<file path="src/rtl/mp_add_seq.sv">
// Multi-precision adder/subtractor: one DATA_WIDTH word per cycle, LSW first,
// with a registered carry chain between words and valid/ready on both sides.
module mp_add_seq #(
  parameter int unsigned DATA_WIDTH = 32,
  parameter int unsigned NUM_WORDS  = 4
) (
  input  logic                             clk,
  input  logic                             resetn,
  input  logic                             in_valid,
  output logic                             in_ready,
  input  logic                             in_sub,
  input  logic [DATA_WIDTH*NUM_WORDS-1:0]  in_a,
  input  logic [DATA_WIDTH*NUM_WORDS-1:0]  in_b,
  output logic                             out_valid,
  input  logic                             out_ready,
  output logic [DATA_WIDTH*NUM_WORDS-1:0]  out_result,
  output logic                             out_carry,
  output logic                             busy
);

  localparam int unsigned W     = DATA_WIDTH * NUM_WORDS;
  localparam int unsigned IDX_W = $clog2(NUM_WORDS);
  localparam int unsigned SUM_W = DATA_WIDTH + 1;

  typedef enum logic [1:0] {IDLE, RUN, DONE} state_t;

  state_t              state_q, state_d;
  logic [IDX_W-1:0]    idx_q, idx_d;
  logic                carry_q, carry_d;
  logic [W-1:0]        a_q, a_d;
  logic [W-1:0]        b_q, b_d;
  logic [W-1:0]        result_d;
  logic                out_carry_d;
  logic                out_valid_d;
  logic [31:0]         word_base;
  logic [SUM_W-1:0]    sum_c;
  logic                last_word;

  assign in_ready = (state_q == IDLE);
  assign busy     = (state_q == RUN) || (state_q == DONE);

  // Single word adder; B is already inverted for subtraction.
  assign word_base = 32'(idx_q) * DATA_WIDTH;
  assign sum_c     = {1'b0, a_q[word_base +: DATA_WIDTH]}
                   + {1'b0, b_q[word_base +: DATA_WIDTH]}
                   + SUM_W'(carry_q);
  assign last_word = (idx_q == IDX_W'(NUM_WORDS - 1));

  always_ff @(posedge clk) begin
    if (!resetn) begin
      state_q    <= IDLE;
      idx_q      <= '0;
      carry_q    <= 1'b0;
      a_q        <= '0;
      b_q        <= '0;
      out_result <= '0;
      out_carry  <= 1'b0;
      out_valid  <= 1'b0;
    end else begin
      state_q    <= state_d;
      idx_q      <= idx_d;
      carry_q    <= carry_d;
      a_q        <= a_d;
      b_q        <= b_d;
      out_result <= result_d;
      out_carry  <= out_carry_d;
      out_valid  <= out_valid_d;
    end
  end

  always_comb begin
    state_d     = state_q;
    idx_d       = idx_q;
    carry_d     = carry_q;
    a_d         = a_q;
    b_d         = b_q;
    result_d    = out_result;
    out_carry_d = out_carry;
    out_valid_d = out_valid;
    case (state_q)
      IDLE: begin
        if (in_valid) begin
          a_d      = in_a;
          b_d      = in_sub ? ~in_b : in_b;
          carry_d  = in_sub;
          idx_d    = '0;
          result_d = '0;
          state_d  = RUN;
        end
      end
      RUN: begin
        result_d[word_base +: DATA_WIDTH] = sum_c[DATA_WIDTH-1:0];
        carry_d = sum_c[DATA_WIDTH];
        if (last_word) begin
          out_carry_d = sum_c[DATA_WIDTH];
          out_valid_d = 1'b1;
          state_d     = DONE;
        end else begin
          idx_d = idx_q + 1'b1;
        end
      end
      DONE: begin
        if (out_ready) begin
          out_valid_d = 1'b0;
          state_d     = IDLE;
        end
      end
      default: state_d = IDLE;
    endcase
  end

endmodule

</file>
<file path="config.mk">
export PLATFORM = asap7
export DESIGN_NAME = mp_add_seq
export DESIGN_NICKNAME = d
export VERILOG_FILES = /design/src/rtl/mp_add_seq.sv
export SDC_FILE = /design/constraint.sdc
export NUM_CORES = 1
export LEC_CHECK = 0
export CAP_MARGIN = 30
export CORE_UTILIZATION = 48
export CORNER = TC
export CTS_CLUSTER_SIZE = 30
export DETAILED_ROUTE_END_ITERATION = 7
export DONT_BUFFER_PORTS = 1
export PLACE_DENSITY = 0.71
export REMOVE_ABC_BUFFERS = 1
export SYNTH_ARGS = -nofsm -noshare
export SYNTH_HDL_FRONTEND = slang
export SYNTH_SLANG_ARGS = --single-unit
export TNS_END_PERCENT = 100
</file>
<file path="constraint.sdc">
# times in ps, capacitances in fF
create_clock -name clk -period 1150 [get_ports clk]
set_input_delay 172.5 -clock clk [delete_from_list [all_inputs] [get_ports clk]]
set_output_delay 172.5 -clock clk [all_outputs]
set_load 0.5 [all_outputs]
</file>
-- Word level (Yosys, flattened, before mapping)
Cells that the tools add are included.
- shift-type cells: 4
- equality and inequality tests: 7
- multiplexer cells: 16
- $add $sub $neg: 4
- reductions and logical operators: 10
- bitwise operators: 1
- operator list (cell ; count):
    two-way mux 128 bit ; 2
    case mux 128 bit (2 select lines) ; 1
    indexed part select 128 x 8 -> 32 bit ; 2
    bitwise mux 128 bit ; 1
    NOT 128 bit ; 1
    variable shift 32 x 34 -> 128 bit, first input constant ; 1
    indexed part select 32 x 34 -> 128 bit ; 1
    negation 7 -> 34 bit ; 1
    adder 32 x 32 -> 33 bit ; 1
    adder 33 x 1 -> 33 bit ; 1
    two-way mux 2 bit ; 5
    AND reduction 3 bit ; 3
    != test 2 bit, second input constant ; 4
    case mux 2 bit (3 select lines) ; 1
    AND reduction 2 bit ; 3
    == test 2 bit, second input constant ; 2
    case mux 1 bit (2 select lines) ; 2
    case mux 2 bit (2 select lines) ; 1
    nonzero test 2 bit ; 2
    two-way mux 1 bit ; 3
    adder 2 x 1 -> 2 bit, second input constant ; 1
    == test 2 x 1 -> 1 bit, second input constant ; 1
    logical NOT 2 bit ; 1
    logical OR 1 bit ; 1
- input port bits: 261
- logic and storage cells: 50
- bits in registers: 391

-- Depth between registers and ports, before layout
Gate-level depths: netlist of the first run.
- depth after elaboration: 6
- mapped depth: 20
- depth with buffers taken out: 13

-- Least setup slack after synthesis of the first run
No wires, ideal clock.
- kind: reg2reg
- from: register idx_q[0]
- to: register out_result[86]
- cell stages (with the launch flop): 21
- setup time: 20.1 ps
- buffers on the path: 7
- required time: 1129.9 ps
- slack: 557.9 ps
- arrival: 572.0 ps
- cell sequence: DFFHQNx1 BUFx12f BUFx12f BUFx6f BUFx4f BUFx2 BUFx2 NAND2x1 OA211x2 INVx1 OA21x2 FAx1 FAx1 NAND3x1 AND4x1 OA31x2 NAND2x1 AND3x1 BUFx3 XNOR2x2 OAI22x1
- longest elaborated chain between the ends: 6
- elaborated cells on any way between the ends: 9
- those cells by class: 3 x add/sub; 4 x shift; 2 x mux
- RTL lines (what ; RTL line ; text):
    start: declaration ; 28 ; logic [IDX_W-1:0] idx_q, idx_d;
    start signal: assignment ; 61 ; idx_q <= idx_d;
    indexed part select 128 x 8 -> 32 bit, on equally long branches ; 44, 45 ;
    adder 32 x 32 -> 33 bit ; 45 ; + {1'b0, b_q[word_base +: DATA_WIDTH]}
    adder 33 x 1 -> 33 bit ; 46 ; + SUM_W'(carry_q);
    indexed part select 32 x 34 -> 128 bit ; 92 ; result_d[word_base +: DATA_WIDTH] = sum_c[DATA_WIDTH-1:0];
    bitwise mux 128 bit * ; 92 ;
    case mux 128 bit (2 select lines) * ; 80 ; case (state_q)
    end signal: assignment ; 65 ; out_result <= result_d;
    end: declaration ; 16 ; output logic [DATA_WIDTH*NUM_WORDS-1:0] out_result,
Every way passes the cells marked *; elsewhere a longest branch is shown, timed or not.
A chain may end at the register's enable or synchronous reset.

-- Worst setup path after layout of the first run
- from: register idx_q[1]
- to: register out_result[86]
The elaborated chain is that of the path after synthesis.

==> metrics.txt, run 1 <==
Min Clock Period, post-route 752.6 ps; Synth warnings 1; pin count of the biggest net entering global routing 337; DP Wirelength 5836 um; Critical Path AT 823 ps; sequential area share after synthesis 33.90%; critical path class flip-flop to flip-flop; Max Cap Viol 0; Mapped Cells 2546; CP startpoint idx_q[1]; max_slew headroom 4.613%; worst clock skew 11.46 ps; Ports 393; vias in the first global route 20.56k; wire per inst 3.126 um; Ant. Diodes 0; area leader, netlist DFFHQNx1; fin util 49.26%; 1st-iter DRT viols 507; I/O Buffers 0; hold depth 1; Tot Pwr 1.068 mW; RR Endpoint out_result[86]; power per cell area 3135 nW/um2; Starting Density 48.64%; vias after detailed routing 22.79k; Syn Std Cell Area 336.4 um2; routed wire length 8296 um; outcome completed; Synth async-reset ratio 0%; # Post-CTS Setup Buffers 0; die area 810.6 um2; Synth cell types 50; Reg-to-Reg Start idx_q[1]; Clk Latency, worst-skew pair 98 ps; synthesized flop and latch total 391; f_max 1329 MHz; Leakage 287.1 nW; max-slew violations 0; gr usage total 11.74%; # setup viols final 0; hold_buf cts 0; most common cell in the netlist DFFHQNx1; chip height 28.47 um; FF-to-FF path depth 12; syn_area_per_cell 0.1321 um2; fraction of layout cells with a size suffix above 1 38.91%; Inst Count DP 2608; Final Hold Fails 0; total core area 691.6 um2; CTS tree done; prevailing post-synth register cell DFFHQNx1; CTS buffer count 23; crit path capture type flip-flop; Die Wd 28.47 um; Clock Sinks 391; Layout Area Growth over Synthesis 1.279%; drt pass-1 iters 4; first-pass GRT wire length 11930 um; Via-to-Cell Ratio 8.586; HP Start out_result[82]; Slew @ Worst Pin 305.2 ps; commonest cells in the netlist DFFHQNx1 (391), OA211x2 (358), NAND2x1 (352); # nets final 2658; VDD IR max 1911 uV; site row count 97; grt total ovfl 0; final RePlAce weighted congestion 0.5656; CTS clk-pin slew, worst paths 18 ps; Min-Delay Endpoint out_result[82]; crit path max fanout 52; Synth area leaders DFFHQNx1 (34%), OA211x2 (12%), NAND2x1 (9.2%); H-Tree Level Count 1; Final period util 65.45%; clock root buffer BUFx8; clock buffer depth 3; Final ANT Viol Nets 0; # DRC 0; CP Launch Type flip-flop; Resized cells post-CTS 0; Hold WC Path Type flip-flop to flip-flop; TNS Setup 0 ps; critical path required time 1221 ps; RSZ-0062 raised after global routing false; Final Non-Filler Cells 2654; flop2flop setup slack 397 ps; Final Hold Slack 52.54 ps; post-synth top area share 33.90%
[cells by family after synthesis]
| kind of cell | after synthesis | synth area share [%] |
|---|---|---|
| and+or+nand+nor | 790 | 20.97 |
| AOI/OAI and AO/OA | 704 | 26.87 |
| buffers and inverters | 445 | 8.166 |
| DFF | 391 | 33.90 |
| xor gates and xnor gates | 187 | 8.921 |
| adders and majority gates | 29 | 1.175 |
[power by group]
part | internal, mW | switching (mW)
combinational | 0.141 | 0.161
sequential | 0.440 | 0.0200
clock | 0.157 | 0.149
[worst max-delay path by stage]
stage                     end  slack (ps)  cells past startpoint
5_1_grt        out_result[86]         376                     12
3_5_place_dp   out_result[62]         437                     12
4_1_cts        out_result[86]         427                     12
6_report       out_result[86]         397                     12
3_3_place_gp   out_result[94]         449                     12
2_1_floorplan         a_q[56]        -532                      3
[cell usage in the layout (no fill, tap or decap), types with 14 or more instances in the layout]
master and n:
AO211x2 39, XOR2x2 103, AO21x1 83, DFFHQNx1 389, BUFx16f 21, BUFx3 14
NAND2x1 352, OAI21x1 17, OA211x2 358, XNOR2x2 83, AOI211x1 29, NOR2x1 66
AND3x1 85, OAI22x1 42, AND2x2 117, AOI21x1 33, AND4x1 27, OA21x2 29
OR2x2 74, MAJx2 27, OR3x1 42, INVx1 242, AO221x1 19
[metal layers]
layer | GRT usage [%] | routed length, um | up-vias
M7 | 0 | 0 | -
M6 | 0 | 0 | 2
M5 | 3.236 | 407 | 4
M4 | 4.948 | 1049 | 297
M3 | 23.22 | 3855 | 1554
M2 | 26.04 | 2983 | 12499
M1 | - | - | 8432
[critical path, stage by stage, from the launching register on]
cell      delay, ps
DFFHQNx3        108
INVx3            81
BUFx3            73
OA211x2          75
AO21x1           34
FAx1             49
NAND3x1          20
AND4x1           22
OA31x2           33
NAND2x1          28
AND3x1           59
XNOR2x2          55
OAI22x1          18
[stage by stage]
stage / area [um2] / setup WS [ps]
2_1_floorplan: 319.7 / -532.1
3_3_place_gp: 328.7 / 449.0
3_5_place_dp: 329.1 / 437.3
4_1_cts: 338.5 / 427.0
5_1_grt: 340.7 / 376.4
6_report: 340.7 / 397.4
[registers in the layout (all words and copies together) (netlist names)]
| name | flops |
|---|---|
| a_q | 128 |
| b_q | 128 |
| out_result | 128 |
| idx_q | 2 |
| state_q | 2 |
| carry_q | 1 |
| out_carry | 1 |
| out_valid | 1 |
[final cells by class]
cell class              instances  area (um2)
well taps                     243       7.086
flip-flops and latches        391       114.1
inverters                     245       10.83
clock buffers                  31       8.369
fillers                      3355       350.9
clock inverters                10       1.050
multi-input cells            1710       194.9
repair buffers                 24       4.374
No activity file was read; power rests on OpenSTA's default activity.
==> inputs of run 2 (changes only) <==
Settings changed: PLACE_DENSITY 0.71 to 0.74.
Clock period 1150 ps to 613 ps, I/O delays scaled along.
==> metrics.txt, run 2 (synthesis results as in run 1) <==
Inst Count DP 2637 (+1.1%); max-slew violations 77 (+77); RR Endpoint out_result[86]; Multi-input gate area 194.9 um2 (unchanged); pre-CTS WS 39.41 ps (-397.9 ps); failing checks max-slew violations; Hold WC Path Type input port to flip-flop; fillers 3287 (-2.0%); crit path max fanout 42 (-19%); final RePlAce weighted congestion 0.5807 (+2.7%); CP cell instances INVx6 -> BUFx10 -> AOI211x1 -> OR4x1 -> MAJx2 -> AND4x1 -> OA31x2 -> NAND2x1 -> AND3x1 -> XNOR2x2 -> OAI22x1; max_slew headroom -16.66% (-21 points); vias in the first global route 20.47k (-0.47%); CTS clk-pin slew, worst paths 20 ps (+2 ps); fraction of layout cells with a size suffix above 1 39.63% (+0.73 points); commonest non-fill, non-tap cell in the layout DFFHQNx1; Clock Sinks 391 (unchanged); highest-count cells in the layout ignoring fill and taps DFFHQNx1 (389), OA211x2 (358), NAND2x1 (352); Die Wd 28.47 um (unchanged); 1st-iter DRT viols 612 (+21%); Critical Path AT 671 ps (-152 ps); TNS Setup 0 ps (unchanged); pin count of the biggest net entering global routing 337 (unchanged); # setup viols final 0 (unchanged); H-Tree Level Count 1 (unchanged); Final Non-Filler Cells 2683 (+1.1%); critical path required time 684 ps (-537 ps); Starting Density 48.64% (unchanged); Slew @ Worst Pin 373.3 ps (+68.06 ps); VDD IR max 3721 uV (+95%); Worst path slowest cell DFFHQNx3; Final Hold Fails 0 (unchanged); Max Cap Viol 0 (unchanged); CTS buffer count 23 (unchanged); wire per inst 3.050 um (-2.4%); drt pass-1 iters 5 (+1); top flop regs a_q (128), b_q (128), out_result (128); total core area 691.6 um2 (unchanged); die area 810.6 um2 (unchanged); Min Clock Period, post-route 600.2 ps (-152.5 ps); fin util 49.89% (+0.63 points); CP startpoint idx_q[0]; Leakage 294.9 nW (+2.7%); grt total ovfl 0 (unchanged); clock root buffer BUFx8; final worst setup slack 12.83 ps (-384.5 ps); Final period util 97.91% (+32 points); worst clock skew 11.90 ps (+0.4411 ps); vias after detailed routing 22.79k (+0.0088%); hold_buf cts 0 (unchanged); # DRC 0 (unchanged); crit path capture type flip-flop; delay of the slowest critical-path stage 110 ps (+2 ps); Ant. Diodes 0 (unchanged); outcome finished with violations; DP Wirelength 5897 um (+1.0%); gr usage total 11.56% (-0.17 points); CTS tree done; Layout Area Growth over Synthesis 2.579%; FF-to-FF path depth 11 (-1); flop2flop setup slack 13 ps (-385 ps); critical path class flip-flop to flip-flop; first-pass GRT wire length 11770 um (-1.3%); CP Launch Type flip-flop; Ports 393 (unchanged); # Post-CTS Setup Buffers 0 (unchanged); Reg area 114.1 um2 (unchanged); I/O Buffers 0 (unchanged); Via-to-Cell Ratio 8.494 (-1.1%); HP Start resetn; chip height 28.47 um (unchanged); Min-Delay Endpoint out_result[37]; Final ANT Viol Nets 0 (unchanged); Resized cells post-CTS 0 (unchanged); f_max 1666 MHz (+25%); hold depth 1 (unchanged); Reg-to-Reg Start idx_q[0]; site row count 97 (unchanged); # nets final 2687 (+1.1%); RSZ-0062 raised after global routing false; Tot Pwr 2.054 mW (+92%); Clk Latency, worst-skew pair 98 ps (about the same); power per cell area 5952 nW/um2 (+90%); routed wire length 8182 um (-1.4%); clock buffer depth 3 (unchanged)
[run 2: worst max-delay path by stage]
| stage | end | slack (ps) | depth (start not counted) |
|---|---|---|---|
| 6_report | out_result[86] | 13 | 11 |
| 5_1_grt | out_result[86] | 2 | 11 |
| 4_1_cts | out_result[86] | 32 | 11 |
| 3_5_place_dp | out_result[126] | 39 | 11 |
| 3_3_place_gp | out_result[30] | 49 | 11 |
| 2_1_floorplan | a_q[56] | -999 | 4 |
[run 2: per-stage QoR]
step	hold WS, ps	cell area [um2]
global placement	52.06	332.4
CTS	4.039	343.2
global route	0.9296	345.0
finish	7.814	345.0
floorplan	50.70	319.7
detailed placement	52.60	332.4
[run 2: worst max-delay path: cells and delay by family (launching register included)]
kind,cells,cell delay [ps]
buf+inv,2,91
simple gates,4,160
fa+ha+maj,1,34
compound gates,3,90
flops,1,110
xor+xnor,1,56
[run 2: power by group]
group | internal, mW | total [mW] | switching, mW
Combinational | 0.265 | 0.568 | 0.302
Clock | 0.338 | 0.624 | 0.286
Sequential | 0.825 | 0.861 | 0.0365
[run 2: final cells by class]
class                           instances  share of cell area [%]
Timing Repair Buffer                   53                   2.134
Inverter                              245                   3.140
Multi-Input combinational cell       1710                   56.48
Clock inverter                         10                  0.4014
Sequential cell                       391                   33.06
Tap cell                              243                   2.054
Clock buffer                           31                   2.730
[run 2: per-layer routing]
layer / wire length, um / track usage [%] / vias up / part of all wire, %
M1: - / - / 8490 / -
M2: 2896 / 25.64 / 12499 / 35
M3: 3833 / 23.03 / 1528 / 47
M4: 1085 / 5.015 / 269 / 13
M5: 362 / 2.894 / 4 / 4.4
M6: 4 / 0 / 0 / 0.049
M7: 0 / 0 / - / 0
==> inputs of run 3 (changes only) <==
Settings changed: CTS_CLUSTER_SIZE 30 to not set, HOLD_SLACK_MARGIN set to 12.0, PLACE_DENSITY 0.74 to 0.79.
==> metrics.txt, run 3 (synthesis results as in run 1) <==
Clock Sinks 391 (unchanged); DP Wirelength 5956 um (+1.0%); CTS clk-pin slew, worst paths 19 ps (about the same); f_max 1712 MHz (+2.7%); site row count 97 (unchanged); Final Hold Slack 22.93 ps (+15.12 ps); critical path required time 689 ps (+5 ps); max-slew violations 37 (-52%); Ant. Diodes 0 (unchanged); failing checks max-slew violations; # setup viols final 0 (unchanged); Final Non-Filler Cells 2794 (+4.1%); routed wire length 8246 um (+0.78%); clock buffer depth 3 (unchanged); # DRC 0 (unchanged); hold depth 1 (unchanged); H-Tree Level Count 1 (unchanged); VDD IR max 3987 uV (+7.1%); worst clock skew 12.34 ps (+0.4475 ps); RSZ-0062 raised after global routing false; total core area 691.6 um2 (unchanged); Starting Density 48.64% (unchanged); GRT M3 Usage 23.68% (+0.65 points); # Post-CTS Setup Buffers 0 (unchanged); crit path max fanout 28 (-33%); critical path class flip-flop to flip-flop; chip height 28.47 um (unchanged); fillers 3160 (-3.9%); hold_buf cts 127 (+127); Critical Path AT 660 ps (-11 ps); Inst Count DP 2623 (-0.53%); max_slew headroom -10.24% (+6.4 points); # nets final 2798 (+4.1%); Die Wd 28.47 um (unchanged); HP Start resetn; post-route cell area 351.8 um2 (+2.0%); 1st-iter DRT viols 566 (-7.5%); FF-to-FF path depth 14 (+3); Hold WC Path Type input port to flip-flop; die area 810.6 um2 (unchanged); CP Launch Type flip-flop; outcome finished with violations; Via-to-Cell Ratio 8.442 (-0.61%); I/O Buffers 0 (unchanged); gr usage total 11.67% (+0.11 points); commonest non-fill, non-tap cell in the layout DFFHQNx1; pre-CTS WS 45.43 ps (+6.020 ps); Slew @ Worst Pin 352.8 ps (-20.55 ps); TNS Setup 0 ps (unchanged); Layout Area Growth over Synthesis 4.599%; Final Hold Fails 0 (unchanged); vias in the first global route 21.15k (+3.3%); Placed Area 330.8 um2 (-0.47%); CTS buffer count 23 (unchanged); Max Cap Viol 0 (unchanged); drt pass-1 iters 4 (-1); Final ANT Viol Nets 0 (unchanged); CP startpoint idx_q[0]; highest-count cells in the layout ignoring fill and taps DFFHQNx1 (389), OA211x2 (358), NAND2x1 (352); crit path capture type flip-flop; clock root buffer BUFx8; Clk Latency, worst-skew pair 98 ps (about the same); M4 usage 4.742% (-0.27 points); Leakage 298.9 nW (+1.3%); wire per inst 2.951 um (-3.2%); Resized cells post-CTS 0 (unchanged); grt peak-use layer M2; Reg-to-Reg Start idx_q[0]; power per cell area 5837 nW/um2 (-1.9%); pin count of the biggest net entering global routing 337 (unchanged); final RePlAce weighted congestion 0.6020 (+3.7%); vias after detailed routing 23.59k (+3.5%); GR Layer Usage M2 26.28% (+0.65 points); top flop regs a_q (128), b_q (128), out_result (128); Ports 393 (unchanged); Final period util 95.30% (-2.6 points); fraction of layout cells with a size suffix above 1 42.26% (+2.6 points); grt total ovfl 0 (unchanged); final worst setup slack 28.83 ps (+16.00 ps); first-pass GRT wire length 11970 um (+1.7%); Min Clock Period, post-route 584.2 ps (-16.00 ps); CTS tree done
## run 3: metal layers
metal	part of all wire, %	wire length [um]	up-vias
M1	-	-	8712
M2	35	2889	12890
M3	48	3926	1693
M4	14	1148	291
M5	3.4	282	2
M6	0	0	0
M7	0	0	-
## run 3: critical path: stages, from the launching register on
cell and delay (ps):
DFFHQNx3 103, BUFx6f 44, NAND2x1 22, OA211x2 29, INVx1 8, OA21x2 18
FAx1 40, FAx1 52, NAND3x1 28, AND4x1 34, OA31x2 41, NAND2x1 19
AND3x1 46, XNOR2x2 48, OAI22x1 19
## run 3: area by class of cell
class	instances	area [um2]	area share [%]
multi-input cells	1710	194.9	55.39
flip-flops and latches	391	114.1	32.42
repair buffers	164	14.17	4.028
inverters	245	10.83	3.079
clock buffers	31	9.054	2.573
well taps	243	7.086	2.014
clock inverters	10	1.735	0.4931
## run 3: path summary, 6_finish.rpt
path,slack (ps),to
worst max-delay path,29,out_result[86]
worst min register to register,52,out_result[91]
worst max register to register,29,out_result[86]
worst min-delay path,23,out_result[100]
## run 3: through the flow
stage	total power, mW	utilization, %
2_1_floorplan	1.437	-
3_3_place_gp	1.426	47.84
3_5_place_dp	1.432	47.84
4_1_cts	2.044	50.74
5_1_grt	2.098	50.87
6_report	2.053	50.87
## run 3: power by group
part           total [mW]  leakage [nW]  internal [mW]  switching (mW)
registers           0.861          87.8          0.824          0.0364
logic               0.576           195          0.273           0.303
clock network       0.617          15.7          0.326           0.291
